`src/rtl/audio_mixer.sv`:
```
// Stereo voice mixer. Accumulates one channel per clock, applies master volume,
// saturates to 16-bit signed and hands the sample off with a valid/ready handshake.
module audio_mixer #(
    parameter int NUM_CH    = 4,
    parameter int VOL_SHIFT = 6
) (
    input  logic                 clk_50mhz,
    input  logic                 reset,
    input  logic                 sample_tick,
    input  logic [NUM_CH*16-1:0] ch_left_in,
    input  logic [NUM_CH*16-1:0] ch_right_in,
    input  logic [NUM_CH-1:0]    ch_mute,
    input  logic [6:0]           master_vol,
    input  logic                 clear_flags,
    output logic [15:0]          mix_left,
    output logic [15:0]          mix_right,
    output logic                 mix_valid,
    input  logic                 mix_ready,
    output logic                 clip,
    output logic                 overrun
);

    localparam int IDXW = (NUM_CH > 1) ? $clog2(NUM_CH) : 1;
    localparam int ACCW = 16 + $clog2(NUM_CH) + 1;
    localparam int PW   = ACCW + 8;

    localparam logic [6:0]           UNITY   = 7'(2 ** VOL_SHIFT);
    localparam logic [IDXW-1:0]      LAST_CH = IDXW'(NUM_CH - 1);
    localparam logic signed [PW-1:0] SAT_MAX = PW'(32767);
    localparam logic signed [PW-1:0] SAT_MIN = PW'(-32768);

    typedef enum logic [1:0] {
        IDLE,
        ACCUM,
        SCALE,
        OUTPUT
    } state_t;

    state_t                 state_q, state_d;
    logic [IDXW-1:0]        idx_q, idx_d;
    logic signed [ACCW-1:0] acc_l_q, acc_l_d, acc_r_q, acc_r_d;
    logic signed [PW-1:0]   prod_l_q, prod_l_d, prod_r_q, prod_r_d;
    logic                   scale_ph_q, scale_ph_d;
    logic [NUM_CH*16-1:0]   snap_l_q, snap_l_d, snap_r_q, snap_r_d;
    logic [NUM_CH-1:0]      snap_mute_q, snap_mute_d;
    logic [6:0]             vol_q, vol_d;
    logic [15:0]            mix_l_q, mix_l_d, mix_r_q, mix_r_d;
    logic                   valid_q, valid_d;
    logic                   clip_q, clip_d;
    logic                   overrun_q, overrun_d;

    logic                   take_snap;
    logic signed [15:0]     term_l, term_r;
    logic [16:0]            sat_l, sat_r;
    logic [6:0]             vol_clamped;

    // Returns {clipped, value} after the volume shift.
    function automatic logic [16:0] saturate(input logic signed [PW-1:0] p);
        logic signed [PW-1:0] r;
        r = p >>> VOL_SHIFT;
        if (r > SAT_MAX) begin
            return {1'b1, 16'h7FFF};
        end else if (r < SAT_MIN) begin
            return {1'b1, 16'h8000};
        end else begin
            return {1'b0, r[15:0]};
        end
    endfunction

    assign vol_clamped = (master_vol > UNITY) ? UNITY : master_vol;
    assign term_l      = snap_mute_q[idx_q] ? 16'sd0 : $signed(snap_l_q[{idx_q, 4'b0000} +: 16]);
    assign term_r      = snap_mute_q[idx_q] ? 16'sd0 : $signed(snap_r_q[{idx_q, 4'b0000} +: 16]);
    assign sat_l       = saturate(prod_l_q);
    assign sat_r       = saturate(prod_r_q);

    always_comb begin
        state_d     = state_q;
        idx_d       = idx_q;
        acc_l_d     = acc_l_q;
        acc_r_d     = acc_r_q;
        prod_l_d    = prod_l_q;
        prod_r_d    = prod_r_q;
        scale_ph_d  = scale_ph_q;
        snap_l_d    = snap_l_q;
        snap_r_d    = snap_r_q;
        snap_mute_d = snap_mute_q;
        vol_d       = vol_q;
        mix_l_d     = mix_l_q;
        mix_r_d     = mix_r_q;
        valid_d     = valid_q;
        clip_d      = clip_q & ~clear_flags;
        overrun_d   = overrun_q & ~clear_flags;
        take_snap   = 1'b0;

        case (state_q)
            IDLE: begin
                take_snap = sample_tick;
            end
            ACCUM: begin
                if (sample_tick) overrun_d = 1'b1;
                acc_l_d = acc_l_q + ACCW'(term_l);
                acc_r_d = acc_r_q + ACCW'(term_r);
                idx_d   = idx_q + IDXW'(1);
                if (idx_q == LAST_CH) begin
                    state_d    = SCALE;
                    scale_ph_d = 1'b0;
                end
            end
            SCALE: begin
                if (sample_tick) overrun_d = 1'b1;
                // Multiply and saturate are split across two cycles to keep the multiplier off the clamp path.
                if (!scale_ph_q) begin
                    prod_l_d   = PW'(acc_l_q) * PW'($signed({1'b0, vol_q}));
                    prod_r_d   = PW'(acc_r_q) * PW'($signed({1'b0, vol_q}));
                    scale_ph_d = 1'b1;
                end else begin
                    mix_l_d = sat_l[15:0];
                    mix_r_d = sat_r[15:0];
                    valid_d = 1'b1;
                    if (sat_l[16] || sat_r[16]) clip_d = 1'b1;
                    scale_ph_d = 1'b0;
                    state_d    = OUTPUT;
                end
            end
            OUTPUT: begin
                if (mix_ready) begin
                    valid_d   = 1'b0;
                    state_d   = IDLE;
                    take_snap = sample_tick;
                end else if (sample_tick) begin
                    overrun_d = 1'b1;
                end
            end
            default: state_d = IDLE;
        endcase

        if (take_snap) begin
            snap_l_d    = ch_left_in;
            snap_r_d    = ch_right_in;
            snap_mute_d = ch_mute;
            vol_d       = vol_clamped;
            acc_l_d     = '0;
            acc_r_d     = '0;
            idx_d       = '0;
            state_d     = ACCUM;
        end
    end

    always_ff @(posedge clk_50mhz or posedge reset) begin
        if (reset) begin
            state_q     <= IDLE;
            idx_q       <= '0;
            acc_l_q     <= '0;
            acc_r_q     <= '0;
            prod_l_q    <= '0;
            prod_r_q    <= '0;
            scale_ph_q  <= 1'b0;
            snap_l_q    <= '0;
            snap_r_q    <= '0;
            snap_mute_q <= '0;
            vol_q       <= '0;
            mix_l_q     <= '0;
            mix_r_q     <= '0;
            valid_q     <= 1'b0;
            clip_q      <= 1'b0;
            overrun_q   <= 1'b0;
        end else begin
            state_q     <= state_d;
            idx_q       <= idx_d;
            acc_l_q     <= acc_l_d;
            acc_r_q     <= acc_r_d;
            prod_l_q    <= prod_l_d;
            prod_r_q    <= prod_r_d;
            scale_ph_q  <= scale_ph_d;
            snap_l_q    <= snap_l_d;
            snap_r_q    <= snap_r_d;
            snap_mute_q <= snap_mute_d;
            vol_q       <= vol_d;
            mix_l_q     <= mix_l_d;
            mix_r_q     <= mix_r_d;
            valid_q     <= valid_d;
            clip_q      <= clip_d;
            overrun_q   <= overrun_d;
        end
    end

    assign mix_left  = mix_l_q;
    assign mix_right = mix_r_q;
    assign mix_valid = valid_q;
    assign clip      = clip_q;
    assign overrun   = overrun_q;

endmodule

```
`config.mk`:
```
export PLATFORM = ihp-sg13g2
export DESIGN_NAME = audio_mixer
export DESIGN_NICKNAME = d
export VERILOG_FILES = /design/src/rtl/audio_mixer.sv
export SDC_FILE = /design/constraint.sdc
export NUM_CORES = 1
export LEC_CHECK = 0
export ABC_AREA = 1
export BUFFER_PORTS_ARGS = -buffer_cell sg13g2_buf_2
export CAP_MARGIN = 20
export CORE_AREA = 18 18 406 409
export CTS_CLUSTER_SIZE = 8
export DETAILED_ROUTE_END_ITERATION = 7
export DIE_AREA = 0 0 424 427
export RECOVER_POWER = 25
export SLEW_MARGIN = 20
export SYNTH_ARGS = -nofsm -noshare
export SYNTH_HDL_FRONTEND = slang
export SYNTH_SLANG_ARGS = --single-unit
```
`constraint.sdc`:
```
create_clock -name clk_50mhz -period 5.6 [get_ports clk_50mhz]
set_input_delay 0.56 -clock clk_50mhz [delete_from_list [all_inputs] [get_ports clk_50mhz]]
set_output_delay 0.56 -clock clk_50mhz [all_outputs]
set_load 0.005 [all_outputs]
```
`ihp-sg13g2_excerpts/config.mk`:
```
# Some lines of ihp-sg13g2/config.mk
# A value set with ?= is a default, which the design's own settings replace.
export DONT_USE_CELLS += \
sg13g2_lgcp_1 \
sg13g2_sighold \
sg13g2_slgcp_1 \
sg13g2_dfrbp_2
export MIN_ROUTING_LAYER    ?= Metal2
export MAX_ROUTING_LAYER    ?= Metal5
```
`ihp-sg13g2_excerpts/tech.lef`:
```
# Some lines of ihp-sg13g2/lef/sg13g2_tech.lef
LAYER Metal1
  TYPE ROUTING ;
  DIRECTION HORIZONTAL ;
  PITCH 0.42 ;
  WIDTH 0.16 ;
END Metal1
LAYER Metal2
  TYPE ROUTING ;
  DIRECTION VERTICAL ;
  PITCH 0.48 ;
  WIDTH 0.20 ;
END Metal2
LAYER Metal3
  TYPE ROUTING ;
  DIRECTION HORIZONTAL ;
  PITCH 0.42 ;
  WIDTH 0.20 ;
END Metal3
LAYER Metal4
  TYPE ROUTING ;
  DIRECTION VERTICAL ;
  PITCH 0.48 ;
  WIDTH 0.20 ;
END Metal4
LAYER Metal5
  TYPE ROUTING ;
  DIRECTION HORIZONTAL ;
  PITCH 0.42 ;
  WIDTH 0.20 ;
END Metal5
# Some lines of ihp-sg13g2/lef/sg13g2_stdcell.lef
SITE CoreSite
  CLASS CORE ;
  SIZE 0.48 BY 3.78 ;
END CoreSite
```
`ihp-sg13g2_excerpts/setRC.tcl`:
```
# Some lines of ihp-sg13g2/setRC.tcl
# kohm/um and pF/um, for estimates until the routed wires are extracted.
set_layer_rc -layer Metal2 -resistance 2.53519E-03 -capacitance 1.69121E-04
set_layer_rc -layer Metal3 -resistance 1.54329E-03 -capacitance 1.82832E-04
set_layer_rc -layer Metal4 -resistance 6.31424E-04 -capacitance 1.66454E-04
set_layer_rc -layer Metal5 -resistance 6.84051E-04 -capacitance 8.57431E-05
set_wire_rc -signal -resistance 2.07259E-03 -capacitance 1.73072E-04
set_wire_rc -clock -resistance 2.48603E-03 -capacitance 1.44812E-04
```
`ihp-sg13g2_excerpts/cells.lib`:
```
/* Parts of the Liberty data used for synthesis and timing (excerpt, values as in the source). It
   holds, for a selection of cell families, the type with the most instances after synthesis. Some
   cells of the worst setup path after synthesis are included. Some of that path's arcs have their
   delay table, in full. Where several tables fit an arc's edges, the slowest sets its delay; tables
   that set no delay on this path are left out. Everything else is left out. */
/* ihp-sg13g2/lib/sg13g2_stdcell_typ_1p20V_25C.lib */
library (sg13g2_stdcell_typ_1p20V_25C) {
  delay_model : table_lookup;
  capacitive_load_unit (1,pf);
  leakage_power_unit : "1pW";
  time_unit : "1ns";
  voltage_unit : "1V";
  nom_temperature : 25;
  nom_voltage : 1.2;
  operating_conditions (sg13g2_stdcell_typ_1p20V_25C) {
    process : 1;
    temperature : 25;
    voltage : 1.2;
  }
  lu_table_template (TIMING_DELAY_7x7ds1) {
    variable_1 : input_net_transition;
    variable_2 : total_output_net_capacitance;
  }
  cell (sg13g2_dfrbpq_1) {
    area : 48.9888;
    cell_leakage_power : 510.516;
    pin (Q) {
      direction : "output";
      function : "IQ";
    }
    pin (CLK) {
      direction : "input";
      capacitance : 0.00276968;
      rise_capacitance : 0.00296935;
      fall_capacitance : 0.00253673;
    }
    pin (D) {
      direction : "input";
      capacitance : 0.00141962;
      rise_capacitance : 0.00140953;
      fall_capacitance : 0.00142972;
    }
    pin (RESET_B) {
      direction : "input";
      capacitance : 0.00508666;
      rise_capacitance : 0.00509659;
      fall_capacitance : 0.00507838;
    }
    ff (IQ,IQN) {
      clear : "RESET_B'";
      clocked_on : "CLK";
      next_state : "D";
    }
  }
  cell (sg13g2_inv_1) {
    area : 5.4432;
    cell_leakage_power : 63.0032;
    pin (Y) {
      direction : "output";
      function : "!(A)";
    }
    pin (A) {
      direction : "input";
      capacitance : 0.00286745;
      rise_capacitance : 0.0029192;
      fall_capacitance : 0.00281571;
    }
  }
  cell (sg13g2_nand2_1) {
    area : 7.2576;
    cell_leakage_power : 81.2456;
    pin (Y) {
      direction : "output";
      function : "!(A*B)";
    }
    pin (A) {
      direction : "input";
      capacitance : 0.00288593;
      rise_capacitance : 0.00292764;
      fall_capacitance : 0.00284422;
    }
    pin (B) {
      direction : "input";
      capacitance : 0.00297812;
      rise_capacitance : 0.00309603;
      fall_capacitance : 0.0028602;
    }
  }
  cell (sg13g2_nand2_2) {
    area : 10.8864;
    pin (Y) {
      direction : "output";
      function : "!(A*B)";
      timing () {
        related_pin : "A";
        timing_sense : negative_unate;
        timing_type : combinational;
        cell_rise (TIMING_DELAY_7x7ds1) {
          index_1 ("0.0186, 0.0966, 0.174, 0.3294, 0.6408, 1.263, 2.5074");
          index_2 ("0.001, 0.0468, 0.078, 0.1296, 0.216, 0.36, 0.6");
          values ( \
            "0.0204448, 0.0866931, 0.130066, 0.201709, 0.321519, 0.521535, 0.854174", \
            "0.0389719, 0.129352, 0.17423, 0.246253, 0.366263, 0.566894, 0.898911", \
            "0.0479238, 0.162963, 0.213153, 0.287989, 0.408361, 0.608127, 0.94122", \
            "0.0586559, 0.215349, 0.278572, 0.365618, 0.493871, 0.696396, 1.0294", \
            "0.0700427, 0.290943, 0.376267, 0.490198, 0.644725, 0.866484, 1.20814", \
            "0.0791267, 0.387389, 0.510154, 0.665455, 0.870482, 1.14542, 1.53377", \
            "0.0791996, 0.503868, 0.678895, 0.90381, 1.19155, 1.56492, 2.05927" \
          );
        }
      }
    }
    pin (A) {
      direction : "input";
      capacitance : 0.00559162;
      rise_capacitance : 0.00568422;
      fall_capacitance : 0.00549903;
    }
    pin (B) {
      direction : "input";
      capacitance : 0.00571313;
      rise_capacitance : 0.00595231;
      fall_capacitance : 0.00547395;
    }
  }
  cell (sg13g2_nor2_1) {
    area : 7.2576;
    cell_leakage_power : 82.9235;
    pin (Y) {
      direction : "output";
      function : "!(A+B)";
    }
    pin (A) {
      direction : "input";
      capacitance : 0.00304068;
      rise_capacitance : 0.00301218;
      fall_capacitance : 0.00306918;
    }
    pin (B) {
      direction : "input";
      capacitance : 0.00291906;
      rise_capacitance : 0.00299277;
      fall_capacitance : 0.00284534;
    }
  }
  cell (sg13g2_xnor2_1) {
    area : 14.5152;
    pin (Y) {
      direction : "output";
      function : "!(A^B)";
      timing () {
        related_pin : "B";
        timing_sense : positive_unate;
        timing_type : combinational;
        when : "A";
        cell_rise (TIMING_DELAY_7x7ds1) {
          index_1 ("0.0186, 0.0966, 0.174, 0.3294, 0.6408, 1.263, 2.5074");
          index_2 ("0.001, 0.0234, 0.039, 0.0648, 0.108, 0.18, 0.3");
          values ( \
            "0.0680719, 0.134896, 0.177704, 0.248856, 0.36832, 0.567506, 0.899342", \
            "0.100331, 0.168662, 0.211868, 0.283028, 0.402285, 0.601294, 0.933372", \
            "0.121679, 0.190904, 0.234317, 0.305513, 0.424818, 0.623668, 0.955764", \
            "0.151833, 0.223555, 0.266759, 0.337825, 0.457747, 0.656362, 0.988317", \
            "0.193827, 0.272249, 0.315637, 0.386263, 0.505466, 0.704191, 1.03646", \
            "0.248798, 0.339586, 0.384086, 0.45566, 0.573466, 0.77121, 1.1025", \
            "0.320612, 0.432492, 0.480335, 0.552726, 0.672576, 0.87284, 1.20327" \
          );
        }
      }
    }
    pin (A) {
      direction : "input";
      capacitance : 0.00562179;
      rise_capacitance : 0.00565498;
      fall_capacitance : 0.0055886;
    }
    pin (B) {
      direction : "input";
      capacitance : 0.00508831;
      rise_capacitance : 0.00510961;
      fall_capacitance : 0.00506701;
    }
  }
}
```
[Cells and area after synthesis, for the excerpt's cell types]
Instances and area
  nand2_1: number 601, area 4361.8 um^2
  inv_1: number 339, area 1845.2 um^2
  dfrbpq_1: number 257, area 12590.1 um^2
  nor2_1: number 252, area 1828.9 um^2
  xnor2_1: number 243, area 3527.2 um^2
  nand2_2: number 129, area 1404.3 um^2
  types not in the excerpt (29): number 1334, area 14847.4 um^2
  all cells: number 3155, area 40405.1 um^2

[Slew, load and delay along the worst setup path after synthesis]
No wires, ideal clock.
Launch
  path kind: register -> register
  launch clock arrival: 0.0000 ns
Arcs
  dfrbpq_1: timing arc CLK to Q, edge in and out rise to fall, slew at the input 0.0000 ns, fanout 1, load capacitance 0.0168 pF, arc delay 0.1839 ns, output arrival 0.1839 ns
  buf_16: timing arc A to X, edge in and out fall to fall, slew at the input 0.0597 ns, fanout 4, load capacitance 0.0280 pF, arc delay 0.0875 ns, output arrival 0.2714 ns
  buf_16: timing arc A to X, edge in and out fall to fall, slew at the input 0.0226 ns, fanout 10, load capacitance 0.0583 pF, arc delay 0.0752 ns, output arrival 0.3466 ns
  buf_16: timing arc A to X, edge in and out fall to fall, slew at the input 0.0269 ns, fanout 10, load capacitance 0.0499 pF, arc delay 0.0758 ns, output arrival 0.4224 ns
  buf_8: timing arc A to X, edge in and out fall to fall, slew at the input 0.0255 ns, fanout 10, load capacitance 0.0309 pF, arc delay 0.0769 ns, output arrival 0.4993 ns
  nand2_2: timing arc A to Y, edge in and out fall to rise, slew at the input 0.0273 ns, fanout 3, load capacitance 0.0124 pF, arc delay 0.0397 ns, output arrival 0.5390 ns
  nand2_2: timing arc B to Y, edge in and out rise to fall, slew at the input 0.0415 ns, fanout 2, load capacitance 0.0062 pF, arc delay 0.0522 ns, output arrival 0.5912 ns
  o21ai_1: timing arc B1 to Y, edge in and out fall to rise, slew at the input 0.0355 ns, fanout 1, load capacitance 0.0051 pF, arc delay 0.0464 ns, output arrival 0.6376 ns
  xnor2_1: timing arc B to Y, edge in and out rise to rise, slew at the input 0.0910 ns, fanout 2, load capacitance 0.0079 pF, arc delay 0.1191 ns, output arrival 0.7566 ns
  xor2_1: timing arc B to X, edge in and out rise to rise, slew at the input 0.1041 ns, fanout 2, load capacitance 0.0084 pF, arc delay 0.1514 ns, output arrival 0.9080 ns
  xor2_1: timing arc A to X, edge in and out rise to rise, slew at the input 0.1014 ns, fanout 2, load capacitance 0.0079 pF, arc delay 0.1514 ns, output arrival 1.0595 ns
  xor2_1: timing arc B to X, edge in and out rise to rise, slew at the input 0.0977 ns, fanout 2, load capacitance 0.0084 pF, arc delay 0.1497 ns, output arrival 1.2091 ns
  (+8 left out)
  nand2_2: timing arc A to Y, edge in and out fall to rise, slew at the input 0.0347 ns, fanout 2, load capacitance 0.0108 pF, arc delay 0.0395 ns, output arrival 1.9145 ns
  nand2_2: timing arc A to Y, edge in and out rise to fall, slew at the input 0.0414 ns, fanout 2, load capacitance 0.0083 pF, arc delay 0.0510 ns, output arrival 1.9655 ns
  nand3_1: timing arc A to Y, edge in and out fall to rise, slew at the input 0.0488 ns, fanout 2, load capacitance 0.0059 pF, arc delay 0.0504 ns, output arrival 2.0159 ns
  nand3_1: timing arc A to Y, edge in and out rise to fall, slew at the input 0.0508 ns, fanout 2, load capacitance 0.0084 pF, arc delay 0.1008 ns, output arrival 2.1167 ns
  nand2_2: timing arc A to Y, edge in and out fall to rise, slew at the input 0.0965 ns, fanout 2, load capacitance 0.0055 pF, arc delay 0.0478 ns, output arrival 2.1644 ns
  nand3_1: timing arc A to Y, edge in and out rise to fall, slew at the input 0.0369 ns, fanout 2, load capacitance 0.0083 pF, arc delay 0.0955 ns, output arrival 2.2599 ns
  nand2_2: timing arc A to Y, edge in and out fall to rise, slew at the input 0.0951 ns, fanout 2, load capacitance 0.0086 pF, arc delay 0.0536 ns, output arrival 2.3135 ns
  nand2_2: timing arc A to Y, edge in and out rise to fall, slew at the input 0.0423 ns, fanout 2, load capacitance 0.0057 pF, arc delay 0.0451 ns, output arrival 2.3585 ns
  nand2_1: timing arc A to Y, edge in and out fall to rise, slew at the input 0.0352 ns, fanout 1, load capacitance 0.0057 pF, arc delay 0.0416 ns, output arrival 2.4001 ns
  nand2_2: timing arc A to Y, edge in and out rise to fall, slew at the input 0.0421 ns, fanout 1, load capacitance 0.0028 pF, arc delay 0.0384 ns, output arrival 2.4385 ns
  nand3_1: timing arc A to Y, edge in and out fall to rise, slew at the input 0.0339 ns, fanout 1, load capacitance 0.0057 pF, arc delay 0.0444 ns, output arrival 2.4829 ns
  nand2_2: timing arc A to Y, edge in and out rise to fall, slew at the input 0.0464 ns, fanout 1, load capacitance 0.0014 pF, arc delay 0.0362 ns, output arrival 2.5191 ns
At the end point
  arrival time: 2.5191 ns
  required time: 5.4812 ns
  slack: 2.9621 ns

==> reports/metrics.yaml <==
timing:
  drv_fanout: 0
  max_freq_mhz: 287
  drv_slew: 0
  worst_slack_ns: 2.11
  worst_slew_pin_slew_ns: 0.370
  max_slew_margin: 0.852
  setup-tns-final_ns: 0
  setup_viol: 0
  period_share: 0.623
  hold_viol_final: 0
  period_needed_ns: 3.49
  rsz0062_at_grt: "false"
  finalClockSkew_ns: 0.00873
synthesis:
  ys_seq_area_frac: 0.312
  synth_area_per_cell_sq_um: 12.8
  synthesis.nets: 3299
  synth-xor-area-share: 0.141
  yosysUniqueCellTypes: 35
  syn-cell-area_sq_um: 40400
  synthCells: 3155
  synth_mux_area_frac: 0.0467
  synth_comb_area_leader: "simple AND/OR/NAND/NOR gates"
  ys.warnings.count: 1
  synth_seq_cells: 257
  ys.flop_type: "dfrbpq_1"
  synth_compound_area_frac: 0.133
  synthSimpleGateAreaFrac: 0.271
clock_network:
  clk_latency_ns: 0.28
  cts_setup_buffers: 0
  cts_tree: "done"
  htree_levels: 3
  clkSinkCount: 257
  postCtsResizedCells: 0
  cts_buffer_depth: 3
  cts_inserted_buffers: 42
  root_buffer: "buf_16"
  cts-hold-fix-buffers: 0
  clk_pin_slew_ns: 0.03
floorplan:
  taps: 0
  chipWidth_um: 424
  start_util: 0.268
  die_area_sq_um: 181000
  fp-row-count: 103
  coreArea_sq_um: 151000
  pin_count: 179
  dieHeight_um: 427
finish:
  mostFrequentLayoutCell: "nand2_1"
  antennaDiodeCount: 0
  area_growth_pct: 8.18
  layout_common_cells: "601 x nand2_1, 340 x inv_1, 257 x dfrbpq_1"
  drive_above_1_share: 0.109
  n_fill_cell: 10296
  nets: 3555
drt:
  drcViolationCount: 0
  vias: 19494
  postRouteAntennaNets: 0
  viasPerCell: 5.70
  drtIter0Drc: 801
  wl_mm: 81.6
  drtPass1Iterations: 5
  wl_per_cell_um: 23.9
placed_design:
  portBuffers: 178
  gp_congestion: 0.545
  dp_hpwl_mm: 68.5
  post-place-ws_ns: 2.13
global_route:
  grt_max_degree: 9
  grt_usage: 0.0576
  grt.overflow.total: 0
  grt_pass1_wl_mm: 126
  grt_pass1_vias: 19702
  grt_antenna_before_repair: 0
setup_path:
  start_kind: "flop"
  worstPathArrival_ns: 3.65
  critical_path_class: "flop to flop"
  critPathSlowestCell: "a221oi_1"
  crit_fanout: 8
  endpoint_kind: "flop"
  crit_path_frequent_cell: "nand2_2"
  slowest_delay_ns: 0.30
  cp.required_ns: 5.76
job:
  cap_viol_max_count: 0
pwr:
  powerDensity_nw_per_um2: 266
  power.leakage_uw: 6.89
  total_power_uw: 11600
  peakVddDrop_v: 0.0125
worst_hold_path:
  hp-class: "flop to flop"
status:
  status: "finished clean"
[final timing paths]
path	start	to	slack [ns]	cells after the start
worst max-delay path	idx_q[0]	acc_l_q[18]	2.11	37
worst min-delay path	mix_right[15]	mix_right[15]	0.28	2
worst max register to register	idx_q[0]	acc_l_q[18]	2.11	37
worst min register to register	mix_right[15]	mix_right[15]	0.28	2
max in group asynchronous	reset	mix_right[6]	3.72	7
min in group asynchronous	reset	snap_l_q[12]	0.57	2
[synth_stat cells (2+ instances only)]
cell type | count | area (sq um)
a21o_1 | 65 | 826
a21oi_1 | 196 | 1780
a21oi_2 | 10 | 145
a221oi_1 | 3 | 43.5
a22oi_1 | 43 | 466
and2_1 | 44 | 399
buf_1 | 82 | 595
buf_16 | 6 | 272
buf_2 | 31 | 281
buf_4 | 10 | 145
buf_8 | 25 | 590
dfrbpq_1 | 257 | 12600
inv_1 | 339 | 1850
inv_2 | 15 | 109
mux2_1 | 104 | 1890
nand2_1 | 601 | 4360
nand2_2 | 129 | 1400
nand2b_1 | 67 | 608
nand2b_2 | 7 | 102
nand3_1 | 135 | 1220
nand3b_1 | 10 | 127
nand4_1 | 5 | 54.4
nor2_1 | 252 | 1830
nor2_2 | 12 | 131
nor2b_1 | 36 | 327
nor2b_2 | 2 | 25.4
nor3_1 | 26 | 236
o21ai_1 | 233 | 2110
or2_1 | 13 | 118
xnor2_1 | 243 | 3530
xor2_1 | 150 | 2180
[area by class of cell]
cell class | count | area [sq um] | area share
clock buffers | 50 | 2270 | 0.0519
clock inverters | 1 | 5.44 | 0.000125
inverters | 356 | 2000 | 0.0457
multi-input cells | 2388 | 23900 | 0.548
flip-flops and latches | 257 | 12600 | 0.288
repair buffers | 366 | 2910 | 0.0667
[through the flow]
step	util	instance area, sq um	cells	hold slack (ns)
2_1_floorplan	-	40400	3155	0.269
3_3_place_gp	0.275	41500	3367	0.283
3_5_place_dp	0.275	41500	3367	0.284
4_1_cts	0.290	43800	3418	0.292
5_1_grt	0.290	43700	3418	0.304
6_report	0.290	43700	3418	0.283
[sequential cells by signal, indices dropped and copies added, names as in the netlist, 7 cells and up]
signal / count
prod_l_q: 20
snap_l_q: 64
prod_r_q: 20
acc_r_q: 19
snap_r_q: 64
acc_l_q: 19
vol_q: 7
mix_left: 16
mix_right: 16
[kinds of logic after synthesis]
kind of cell,after synthesis
and+or+nand+nor,1341
DFF,257
muxes,104
xor gates and xnor gates,393
AOI/OAI and AO/OA,550
buffers and inverters,510
[power breakdown]
| part | internal [uW] | total, uW | switching, uW |
|---|---|---|---|
| Combinational | 2360 | 5680 | 3320 |
| Sequential | 3670 | 4060 | 390 |
| Clock | 1300 | 1900 | 600 |
| Total | 7330 | 11600 | 4310 |
[worst max-delay path: cells and delay by family, from the launching register on]
kind                   cells  cell delay, ns
AND/OR/NAND/NOR           28            1.81
AO/OA/AOI/OAI              2            0.50
buffers and inverters      7            0.82
flip-flops                 1            0.22
[metal layers]
metal | wire length, um | track usage
Metal2 | 40600 | 0.128
Metal3 | 39400 | 0.104
Metal4 | 1570 | 0.000341
Metal5 | 20 | 0
No activity file was read; power rests on OpenSTA's default activity.
